==> src/rtl/alu_arbiter.sv <==
// Two-requester round-robin front end for a shared combinational ALU.
// Accepted operations return through a single registered response slot.
module alu_arbiter #(
  parameter int DWIDTH = 32
) (
  input  logic              Clk,
  input  logic              Reset,
  input  logic              Req0_Valid,
  output logic              Req0_Ready,
  input  logic [DWIDTH-1:0] Req0_A,
  input  logic [DWIDTH-1:0] Req0_B,
  input  logic [3:0]        Req0_OP,
  input  logic              Req1_Valid,
  output logic              Req1_Ready,
  input  logic [DWIDTH-1:0] Req1_A,
  input  logic [DWIDTH-1:0] Req1_B,
  input  logic [3:0]        Req1_OP,
  output logic [DWIDTH-1:0] ALU_In_A,
  output logic [DWIDTH-1:0] ALU_In_B,
  output logic [3:0]        ALU_OP,
  input  logic [DWIDTH-1:0] ALU_Out,
  input  logic              ALU_Zero_Flag,
  output logic              Rsp_Valid,
  input  logic              Rsp_Ready,
  output logic              Rsp_Id,
  output logic [DWIDTH-1:0] Rsp_Data,
  output logic              Rsp_Zero,
  output logic              Rsp_Err
);

  typedef enum logic {EMPTY = 1'b0, FULL = 1'b1} state_e;

  state_e            state_q, state_d;
  logic              last_q, last_d;
  logic [DWIDTH-1:0] data_q, data_d;
  logic              zero_q, zero_d;
  logic              id_q, id_d;
  logic              err_q, err_d;

  logic gnt0, gnt1, slot_free, accept;

  function automatic logic op_is_err(input logic [3:0] op);
    return op > 4'd9;
  endfunction

  always_comb begin
    // On a tie the requester that did not win the last acceptance goes first.
    gnt0       = Req0_Valid & (~Req1_Valid | last_q);
    gnt1       = Req1_Valid & (~Req0_Valid | ~last_q);
    slot_free  = (state_q == EMPTY) | Rsp_Ready;
    Req0_Ready = gnt0 & slot_free & ~Reset;
    Req1_Ready = gnt1 & slot_free & ~Reset;
    accept     = Req0_Ready | Req1_Ready;
  end

  always_comb begin
    ALU_In_A = '0;
    ALU_In_B = '0;
    ALU_OP   = '0;
    if (gnt0) begin
      ALU_In_A = Req0_A;
      ALU_In_B = Req0_B;
      ALU_OP   = Req0_OP;
    end else if (gnt1) begin
      ALU_In_A = Req1_A;
      ALU_In_B = Req1_B;
      ALU_OP   = Req1_OP;
    end
  end

  always_comb begin
    state_d = state_q;
    last_d  = last_q;
    data_d  = data_q;
    zero_d  = zero_q;
    id_d    = id_q;
    err_d   = err_q;
    if (accept) begin
      state_d = FULL;
      last_d  = Req1_Ready;
      data_d  = ALU_Out;
      zero_d  = ALU_Zero_Flag;
      id_d    = Req1_Ready;
      err_d   = op_is_err(ALU_OP);
    end else if (state_q == FULL && Rsp_Ready) begin
      state_d = EMPTY;
    end
  end

  always_ff @(posedge Clk) begin
    if (Reset) begin
      state_q <= EMPTY;
      last_q  <= 1'b1;
      data_q  <= '0;
      zero_q  <= 1'b0;
      id_q    <= 1'b0;
      err_q   <= 1'b0;
    end else begin
      state_q <= state_d;
      last_q  <= last_d;
      data_q  <= data_d;
      zero_q  <= zero_d;
      id_q    <= id_d;
      err_q   <= err_d;
    end
  end

  assign Rsp_Valid = (state_q == FULL);
  assign Rsp_Id    = id_q;
  assign Rsp_Data  = data_q;
  assign Rsp_Zero  = zero_q;
  assign Rsp_Err   = err_q;

endmodule

==> config.mk <==
export PLATFORM = ihp-sg13g2
export DESIGN_NAME = alu_arbiter
export DESIGN_NICKNAME = d
export VERILOG_FILES = /design/src/rtl/alu_arbiter.sv
export SDC_FILE = /design/constraint.sdc
export NUM_CORES = 1
export LEC_CHECK = 0
export BUFFER_PORTS_ARGS = -buffer_cell sg13g2_buf_4
export CORE_AREA = 25 25 114 151
export CTS_BUF_LIST = sg13g2_buf_2 sg13g2_buf_4 sg13g2_buf_8
export CTS_CLUSTER_DIAMETER = 200
export DETAILED_ROUTE_END_ITERATION = 16
export DIE_AREA = 0 0 139 176
export PLACE_DENSITY = 0.92
export SLEW_MARGIN = 15
export SYNTH_ARGS = -nofsm -noshare
export SYNTH_HDL_FRONTEND = slang
export SYNTH_SLANG_ARGS = --single-unit
==> constraint.sdc <==
create_clock -name Clk -period 1.9 [get_ports Clk]
set_input_delay 0.19 -clock Clk [delete_from_list [all_inputs] [get_ports Clk]]
set_output_delay 0.19 -clock Clk [all_outputs]
set_load 0.01 [all_outputs]
==> results of run 1 <==
[layer usage]
metal	track usage (%)	vias up	share of wire [%]
Metal1	-	1753	-
Metal5	0	-	0.041
Metal3	20.1	103	48
Metal2	28.8	1589	49
Metal4	0.167	2	3.1
[state kept, by name, indices dropped and copies added (netlist names)]
signal	flops
Rsp_Valid	1
Rsp_Zero	1
Rsp_Data	32
last_q	1
Rsp_Err	1
Rsp_Id	1
[kinds of logic (layout without fill, tap and decap cells)]
family	count (synthesis)	after routing
buf+inv	96	395
simple gates	87	87
other cells	1	37
flops	37	37
compound gates	108	108
[critical path: cells and delay by family, from the launching register on]
kind	cells	cell delay [ps]
buffers and inverters	4	550
DFF	1	200
and+or+nand+nor	2	250
AOI/OAI and AO/OA	1	130
[per-stage QoR]
step	setup WS (ps)	utilization (%)	std cells	total power, uW	area [um^2]
finish	364	83.9	664	2180	8960
global route	200	83.9	664	2270	8960
CTS	342	83.9	664	2190	8960
detailed placement	546	82.5	652	1830	8820
global placement	625	82.5	652	1810	8820
floorplan	947	-	365	1370	4830
[layout by cell type, fill, tap and decap left out]
master	n
nand3_1	1
nand2b_1	3
tiehi	37
nor2_1	1
o21ai_1	3
nor3_2	1
buf_1	35
nor3_1	2
and2_1	4
a21oi_2	30
nand2_1	41
dfrbpq_1	37
or3_2	1
inv_1	72
a21oi_1	5
nand2_2	30
or2_1	2
buf_4	288
nor2b_2	1
a21o_1	1
a22oi_1	69
[worst max path at each step]
stage                   startpoint           end  slack [ps]  cells past startpoint
2_1_floorplan           Req0_Valid  ALU_In_A[21]         950                      7
3_3_place_gp            Req1_Valid   ALU_In_A[8]         620                      8
4_1_cts        last_q$_SDFFE_PP1P_   ALU_In_A[6]         340                      7
6_report       last_q$_SDFFE_PP1P_   ALU_In_A[6]         360                      7
3_5_place_dp            Req1_Valid   ALU_In_A[6]         550                      8
5_1_grt        last_q$_SDFFE_PP1P_   ALU_In_A[6]         200                      7
[area by class of cell]
cell class                 count  area (um^2)
multi-input combinational    195         2060
clock buffer                   9          131
sequential                    37         1810
clock inverter                 3         16.3
tie                           37          269
timing repair buffer         314         4300
fill                         413         1720
inverter                      69          376
[report_power, final]
part / internal, uW / switching, uW
combinational: 400 / 301
clock: 178 / 181
sequential: 1100 / 14.8
==> results.toml, run 1 <==
[drt]
route.final.wire_length_um = 22100
initialDrtViolationCount = 204
metal3WireLength_um = 10600
metal4_wirelength_um = 675
firstDrtPassIters = 4
route.antenna.remaining_nets = 0
via_per_inst = 5.19
drt_drc_violations_left = 0
wire_per_inst_um = 33.3
metal2_length_um = 10800
num_vias = 3447

[min_path]
hold_depth = 2
hp-class = "in2reg"
worst_hold_path.endpoint = "Rsp_Data[23]$_SDFFE_PP0P_"
hold_start = "Reset"

[critical_path]
critPathCaptureType = "primary output"
cp.required_ps = 1710
setup.worst_path.start_class = "flop"
cpMostUsedCell = "buf_1"
worst_ep_arrival_time_ps = 1350
timing.critical_path.slowest_cell_delay_ps = 210
crit_slowest_cell = "buf_1"
rr_startpoint = "Rsp_Valid$_SDFFE_PP0P_"
crit_fanout = 8
setup.reg_to_reg.worst_slack_ps = 640
cp_cell_sequence = "nand2b_1 -> and2_1 -> buf_1 -> buf_1 -> a22oi_1 -> inv_1 -> buf_4"
regToRegEndpoint = "Rsp_Zero$_SDFFE_PP0P_"
worst-setup-path-type = "reg2out"
cell_depth_of_the_worst_flop_to_flop_path = 6

[synthesis]
yosysSeqAreaShare_pct = 39.7
syn_area_um2 = 4570
muxShareOfSynthArea_pct = 0
syn_inst = 329
syn_avg_cell_area_um2 = 13.9
leading_cell_types_by_count_after_synthesis = "a22oi_1 (69), inv_1 (69), nand2_1 (41)"
post_synthesis_compound_gate_area_fraction_pct = 27.8
synth_comb_area_leader = "compound AO/OA/AOI/OAI gates"
cell_variety_after_synth = 23
netlist.area_leader.share_pct = 39.7
cell_types_occupying_the_most_area_after_synthesis = "dfrbpq_1 (40%), a22oi_1 (16%), a21oi_2 (9.5%)"
synth.ff_latch_count = 37
yosys.area_share.simple_pct = 17.2
ys.warnings.count = 1
synth_top_area_cell = "dfrbpq_1"
post_synth_xor_area_fraction_pct = 0
synth_flop_cell = "dfrbpq_1"

[sta]
holdWs_ps = 124
drv_slew = 0
tightest_slew_ps = 316
setup_total_neg_slack_ps = 0
period_needed_ps = 1540
timing.max_slew.rel_slack_pct = 87.4
rsz_0062_raised_after_global_routing = "false"
hold_viol = 0
finalClockSkew_ps = 2.19
report.final.setup_viol = 0
fanout_violations = 0
fmaxAchievable_ghz = 0.651
part_of_the_cycle_the_worst_path_needs_pct = 80.8

[job]
max-cap-violations = 0

[run_status]
status = "finished, final reports clean"

[clock_tree]
cts-htree-levels = 3
cts.repair.resized = 0
cts-hold-fix-buffers = 0
clock-sinks = 37
ctsRootBufferMaster = "buf_4"
clk_path_buf_depth = 2
skew_pair_late_insertion_delay_ps = 220
path_clk_slew_ps = 40
post-cts-setup-buffer-count = 0
cts_buffers = 9
tritoncts_clock_tree = "built"

[floorplanning]
core-area_um2 = 10700
fp.dieArea_um2 = 24500
start_util_pct = 42.8
die_w_um = 139
tap-cell-count = 0
die-height_um = 176
ios = 280
std_cell_rows = 32

[grt]
grt_max_degree = 9
grt_first_pass_wirelength_um = 30600
grt_overflow = 0
number_of_antenna_violations_at_the_first_check_in_global_routing = 0
grt_pass1_vias = 3561
grt.total_usage_pct = 12.0

[cells_and_area]
drive_above_1_share_pct = 52.9
antenna_cells_inserted = 0
area_growth_pct = 96.2
nNetsFinal = 837

[placed_design]
io_buffer_count = 279
finalWeightedCongestion = 0.718
dpl.hpwl_um = 20300

[pwr]
p_per_area_nw_per_um2 = 243
peakVddDrop_mv = 1.85
total_leakage_power_uw = 0.208
(Power assumes the default switching activity.)
==> inputs of run 2 (changes only) <==
--- a/config.mk
+++ b/config.mk
@@ -6,12 +6,12 @@
 export NUM_CORES = 1
 export LEC_CHECK = 0
 export BUFFER_PORTS_ARGS = -buffer_cell sg13g2_buf_4
-export CORE_AREA = 25 25 114 151
+export CORE_AREA = 25 25 117 156
 export CTS_BUF_LIST = sg13g2_buf_2 sg13g2_buf_4 sg13g2_buf_8
 export CTS_CLUSTER_DIAMETER = 200
 export DETAILED_ROUTE_END_ITERATION = 16
-export DIE_AREA = 0 0 139 176
-export PLACE_DENSITY = 0.92
+export DIE_AREA = 0 0 142 181
+export PLACE_DENSITY = 0.86
 export SLEW_MARGIN = 15
 export SYNTH_ARGS = -nofsm -noshare
 export SYNTH_HDL_FRONTEND = slang
==> constraint.sdc (replaced) <==
create_clock -name Clk -period 1.55 [get_ports Clk]
set_input_delay 0.155 -clock Clk [delete_from_list [all_inputs] [get_ports Clk]]
set_output_delay 0.155 -clock Clk [all_outputs]
set_load 0.01 [all_outputs]
==> results.toml, run 2 (synthesized netlist as in run 1, its figures left out) <==
[floorplanning]
core-area_um2 = 11700
tap-cell-count = 0
die_w_um = 142
std_cell_rows = 34
ios = 280
start_util_pct = 39.0
die-height_um = 181
fp.dieArea_um2 = 25700

[sta]
setup_total_neg_slack_ps = 0
period_needed_ps = 1410
report.final.setup_viol = 0
timing.max_slew.rel_slack_pct = 90.1
holdWs_ps = 89.8
drv_slew = 0
tightest_slew_ps = 248
hold_viol = 0
part_of_the_cycle_the_worst_path_needs_pct = 90.7
fmaxAchievable_ghz = 0.711
finalClockSkew_ps = 3.71
fanout_violations = 0
rsz_0062_raised_after_global_routing = "false"

[clock_tree]
cts_buffers = 9
cts-hold-fix-buffers = 0
clk_path_buf_depth = 2
ctsRootBufferMaster = "buf_4"
path_clk_slew_ps = 40
cts-htree-levels = 3
skew_pair_late_insertion_delay_ps = 230
clock-sinks = 37
tritoncts_clock_tree = "built"

[pwr]
clock_power_share_pct = 16.7
power.share.sequential_pct = 51.2
p_comb_share_pct = 32.1
p_per_area_nw_per_um2 = 297
power.net_switching_uw = 606
p_sw_share_pct = 22.7
peakVddDrop_mv = 4.11
p_int_uw = 2070
total_leakage_power_uw = 0.265

[critical_path]
worst_ep_arrival_time_ps = 1250
cp.required_ps = 1390
setup.reg_to_reg.worst_slack_ps = 410
cell_depth_of_the_worst_flop_to_flop_path = 6
regToRegEndpoint = "Rsp_Data[15]$_SDFFE_PP0P_"
critPathCaptureType = "primary output"
crit_fanout = 8
rr_startpoint = "Rsp_Valid$_SDFFE_PP0P_"
setup.worst_path.start_class = "flop"
worst-setup-path-type = "reg2out"

[drt]
metal2_length_um = 10700
firstDrtPassIters = 4
metal3WireLength_um = 9870
route.final.wire_length_um = 20900
topRoutingLayerUsed = "Metal4"
route.antenna.remaining_nets = 0
metal4_wirelength_um = 361
initialDrtViolationCount = 212
drt_drc_violations_left = 0
via_per_inst = 5.06
num_vias = 3369
wire_per_inst_um = 31.4

[placed_design]
io_buffer_count = 279
dpl.hpwl_um = 19100
finalWeightedCongestion = 0.675

[cells_and_area]
final_common_cell = "buf_4"
area_growth_pct = 97.4
drive_above_1_share_pct = 55.0
nNetsFinal = 839
fill_cell_instance_count_of_the_final_layout = 515
most-common-layout-cells = "buf_4 (288), inv_1 (72), a22oi_1 (69), nand2_1 (41)"
antenna_cells_inserted = 0
number_of_flip_flops_under_the_largest_register_name = 32

[grt]
grt_pass1_vias = 3518
grt_first_pass_wirelength_um = 29400
grt_overflow = 0
grt_max_degree = 9
number_of_antenna_violations_at_the_first_check_in_global_routing = 0
grt.total_usage_pct = 11.0

[min_path]
hold_start = "ALU_Out[3]"
worst_hold_path.endpoint = "Rsp_Data[3]$_SDFFE_PP0P_"
hp-class = "in2reg"
hold_depth = 3

[job]
max-cap-violations = 0

[run_status]
status = "finished, final reports clean"
[run 2: cell types whose count changed in the layout (fill, tap and decap cells not counted), sizes merged]
cell / before / now
buf: 323 / 325
[run 2: metrics by stage]
stage          power, uW  setup WS (ps)  std cells  area (um^2)  utilization (%)
6_report            2680            144        666         9020             77.0
3_3_place_gp        2220            325        654         8860             75.6
4_1_cts             2680           41.5        666         9000             76.8
3_5_place_dp        2240            273        654         8860             75.6
5_1_grt             2780           22.3        666         9020             77.0
2_1_floorplan       1680            614        365         4830                -
[run 2: critical path: stages, from the launching register on]
cell and delay (ps):
dfrbpq_1 200, nand2b_1 110, and2_1 180, buf_2 150, buf_1 150, a22oi_1 90
inv_1 50, buf_4 90
[run 2: how the worst max path moves through the flow]
| stage | start | to | slack, ps | cells after the start |
|---|---|---|---|---|
| 2_1_floorplan | Rsp_Valid$_SDFFE_PP0P_ | Rsp_Data[10]$_SDFFE_PP0P_ | 610 | 5 |
| 3_5_place_dp | Req0_Valid | ALU_In_A[9] | 270 | 9 |
| 3_3_place_gp | Req1_Valid | ALU_In_A[13] | 320 | 8 |
| 5_1_grt | last_q$_SDFFE_PP1P_ | ALU_In_A[20] | 20 | 7 |
| 6_report | last_q$_SDFFE_PP1P_ | ALU_In_B[26] | 140 | 7 |
| 4_1_cts | last_q$_SDFFE_PP1P_ | ALU_In_A[20] | 40 | 7 |
[run 2: power by group through the flow]
stage	clock network (uW)	logic, uW	registers, uW
6_report	447	860	1370
5_1_grt	491	919	1370
2_1_floorplan	0	290	1390
3_3_place_gp	0	835	1380
4_1_cts	453	857	1370
3_5_place_dp	0	854	1380
[run 2: layer usage]
metal   GRT usage, %  up-vias
Metal1             -     1751
Metal5             0        -
Metal4         0.124        0
Metal2          26.9     1557
Metal3          17.9       61
[run 2: cell type report]
cell class / count / area, um^2 / share of cell area, %
Multi-Input combinational cell: 195 / 2060 / 22.8
Clock buffer: 9 / 131 / 1.45
Tie cell: 37 / 269 / 2.98
Timing Repair Buffer: 316 / 4360 / 48.3
Inverter: 69 / 376 / 4.16
Clock inverter: 3 / 16.3 / 0.181
Sequential cell: 37 / 1810 / 20.1
[run 2: timing repair]
item / 4_1_cts / 5_1_grt
gates resized for setup: 0 / 9
endpoints found under the setup margin: 0 / 39
setup buffers: 0 / 0
==> inputs of run 3 (changes only) <==
--- a/config.mk
+++ b/config.mk
@@ -5,12 +5,14 @@
 export SDC_FILE = /design/constraint.sdc
 export NUM_CORES = 1
 export LEC_CHECK = 0
+export ABC_AREA = 1
 export BUFFER_PORTS_ARGS = -buffer_cell sg13g2_buf_4
-export CORE_AREA = 25 25 117 156
+export CORE_AREA = 25 25 120 160
 export CTS_BUF_LIST = sg13g2_buf_2 sg13g2_buf_4 sg13g2_buf_8
 export CTS_CLUSTER_DIAMETER = 200
 export DETAILED_ROUTE_END_ITERATION = 16
-export DIE_AREA = 0 0 142 181
+export DIE_AREA = 0 0 145 185
+export HOLD_SLACK_MARGIN = 0.05
 export PLACE_DENSITY = 0.86
 export SLEW_MARGIN = 15
 export SYNTH_ARGS = -nofsm -noshare
==> results.toml, run 3 <==
[run_status]
status = "finished, final reports clean"

[sta]
hold_viol = 0
timing.max_slew.rel_slack_pct = 89.8
drv_slew = 0
part_of_the_cycle_the_worst_path_needs_pct = 91.8
holdWs_ps = 105
report.final.setup_viol = 0
tightest_slew_ps = 255
setup_total_neg_slack_ps = 0
fanout_violations = 0
fmaxAchievable_ghz = 0.702
finalClockSkew_ps = 5.33
period_needed_ps = 1420

[cells_and_area]
number_of_flip_flops_under_the_largest_register_name = 32
utilization_pct = 75.4
final_common_cell = "buf_4"
area_growth_pct = 89.8
most-common-layout-cells = "buf_4 (288), nand2_1 (75), inv_1 (74), o21ai_1 (66), nor2_1 (40)"
layout.area.seq_um2 = 1810
multi_input_comb_area_um2 = 2420
antenna_cells_inserted = 0
nNetsFinal = 912
final_cell_count_no_fill = 739
drive_above_1_share_pct = 49.1
fill_cell_instance_count_of_the_final_layout = 578

[critical_path]
crit_fanout = 8
cell_depth_of_the_worst_flop_to_flop_path = 9
cp_cell_sequence = "inv_2 -> a21oi_1 -> inv_2 -> buf_1 -> buf_1 -> o21ai_1 -> buf_4"
worst_ep_arrival_time_ps = 1270
worst-setup-path-type = "reg2out"
crit_slowest_cell = "dfrbpq_1"
cp.required_ps = 1390
setup.worst_path.start_class = "flop"
critPathCaptureType = "primary output"
timing.critical_path.slowest_cell_delay_ps = 230

[min_path]
hp-class = "in2reg"
hold_depth = 2

[floorplanning]
start_util_pct = 39.7
ios = 280
die_w_um = 145
die-height_um = 185
tap-cell-count = 0
std_cell_rows = 35
core-area_um2 = 12500
fp.dieArea_um2 = 26800

[synthesis]
ys.warnings.count = 1
muxShareOfSynthArea_pct = 0
post_synth_xor_area_fraction_pct = 0
cell_variety_after_synth = 20
syn_area_um2 = 4970
post_synthesis_compound_gate_area_fraction_pct = 13.0
yosys.area_share.simple_pct = 35.7
yosysMostFrequentCell = "nand2_1"
syn_inst = 395
yosysSeqAreaShare_pct = 36.5
syn_avg_cell_area_um2 = 12.6
synth_comb_area_leader = "simple AND/OR/NAND/NOR gates"
synth_top_area_cell = "dfrbpq_1"
cell_types_occupying_the_most_area_after_synthesis = "dfrbpq_1 (36%), o21ai_1 (12%), nand2_1 (11%)"
synth_flop_cell = "dfrbpq_1"
leading_cell_types_by_count_after_synthesis = "nand2_1 (75), inv_1 (72), o21ai_1 (66)"
synth.ff_latch_count = 37
netlist.area_leader.share_pct = 36.5

[drt]
via_per_inst = 4.82
firstDrtPassIters = 4
route.final.wire_length_um = 21600
route.antenna.remaining_nets = 0
wire_per_inst_um = 29.2
initialDrtViolationCount = 210
drt_drc_violations_left = 0
num_vias = 3561

[clock_tree]
tritoncts_clock_tree = "built"
cts_buffers = 9
cts-htree-levels = 3
clock-sinks = 37
skew_pair_late_insertion_delay_ps = 220
ctsRootBufferMaster = "buf_4"
clk_path_buf_depth = 2
path_clk_slew_ps = 40

[placed_design]
finalWeightedCongestion = 0.696
dpl.hpwl_um = 19600
io_buffer_count = 279
placedCellCount = 724

[grt]
number_of_antenna_violations_at_the_first_check_in_global_routing = 0
grt_pass1_vias = 3694
grt_first_pass_wirelength_um = 30600
grt.total_usage_pct = 10.9
grt_max_degree = 9
grt_overflow = 0

[pwr]
power_uw = 2820
total_leakage_power_uw = 0.287
p_per_area_nw_per_um2 = 299
peakVddDrop_mv = 2.84

[job]
max-cap-violations = 0
run 3: final cells by class:
cell class / count / share of cell area [%]
inverters: 74 / 4.44
clock inverters: 3 / 0.173
multi-input cells: 258 / 25.6
tie cells: 37 / 2.85
flip-flops and latches: 37 / 19.2
clock buffers: 9 / 1.38
repair buffers: 321 / 46.3
run 3: timing repair:
item / 4_1_cts / 5_1_grt
setup buffers: 0 / 3
hold buffers: 0 / 0
setup endpoints to repair: 0 / 36
resized for setup: 0 / 6
run 3: per-layer routing:
metal | routed length, um | GRT usage, % | vias to the layer above | part of all wire, %
Metal1 | - | - | 1882 | -
Metal5 | 0 | 0 | - | 0
Metal4 | 816 | 0.121 | 0 | 3.8
Metal3 | 10200 | 17.9 | 95 | 47
Metal2 | 10600 | 26.5 | 1584 | 49
run 3: path summary, 6_finish.rpt:
path                        from                        end  slack [ps]
min reg2reg  Rsp_Id$_SDFFE_PP0P_        Rsp_Id$_SDFFE_PP0P_         330
max          last_q$_SDFFE_PP1P_               ALU_In_B[19]         130
min                        Reset   Rsp_Data[1]$_SDFFE_PP0P_         100
max reg2reg  last_q$_SDFFE_PP1P_  Rsp_Data[31]$_SDFFE_PP0P_         270
run 3: logic make-up (layout without fill, tap and decap cells):
kind of cell,count (synthesis),count (layout)
flops,37,37
compound gates,70,70
buf+inv,99,407
other cells,1,37
simple gates,188,188
run 3: metrics by stage:
step                      setup slack, ps  instance area (um^2)
after global placement                300                  9260
final                                 126                  9430
after detailed placement              237                  9260
after floorplan                       622                  5230
after global routing                -8.97                  9430
after CTS                            41.1                  9400
run 3: critical path: cells and delay by family (launching register included):
| family | cells | cell delay (ps) |
|---|---|---|
| buffers and inverters | 5 | 550 |
| flip-flops | 1 | 230 |
| AO/OA/AOI/OAI | 2 | 260 |
run 3: where the power goes:
part	switching (uW)	internal, uW
clock	217	218
combinational	418	544
sequential	32.2	1390
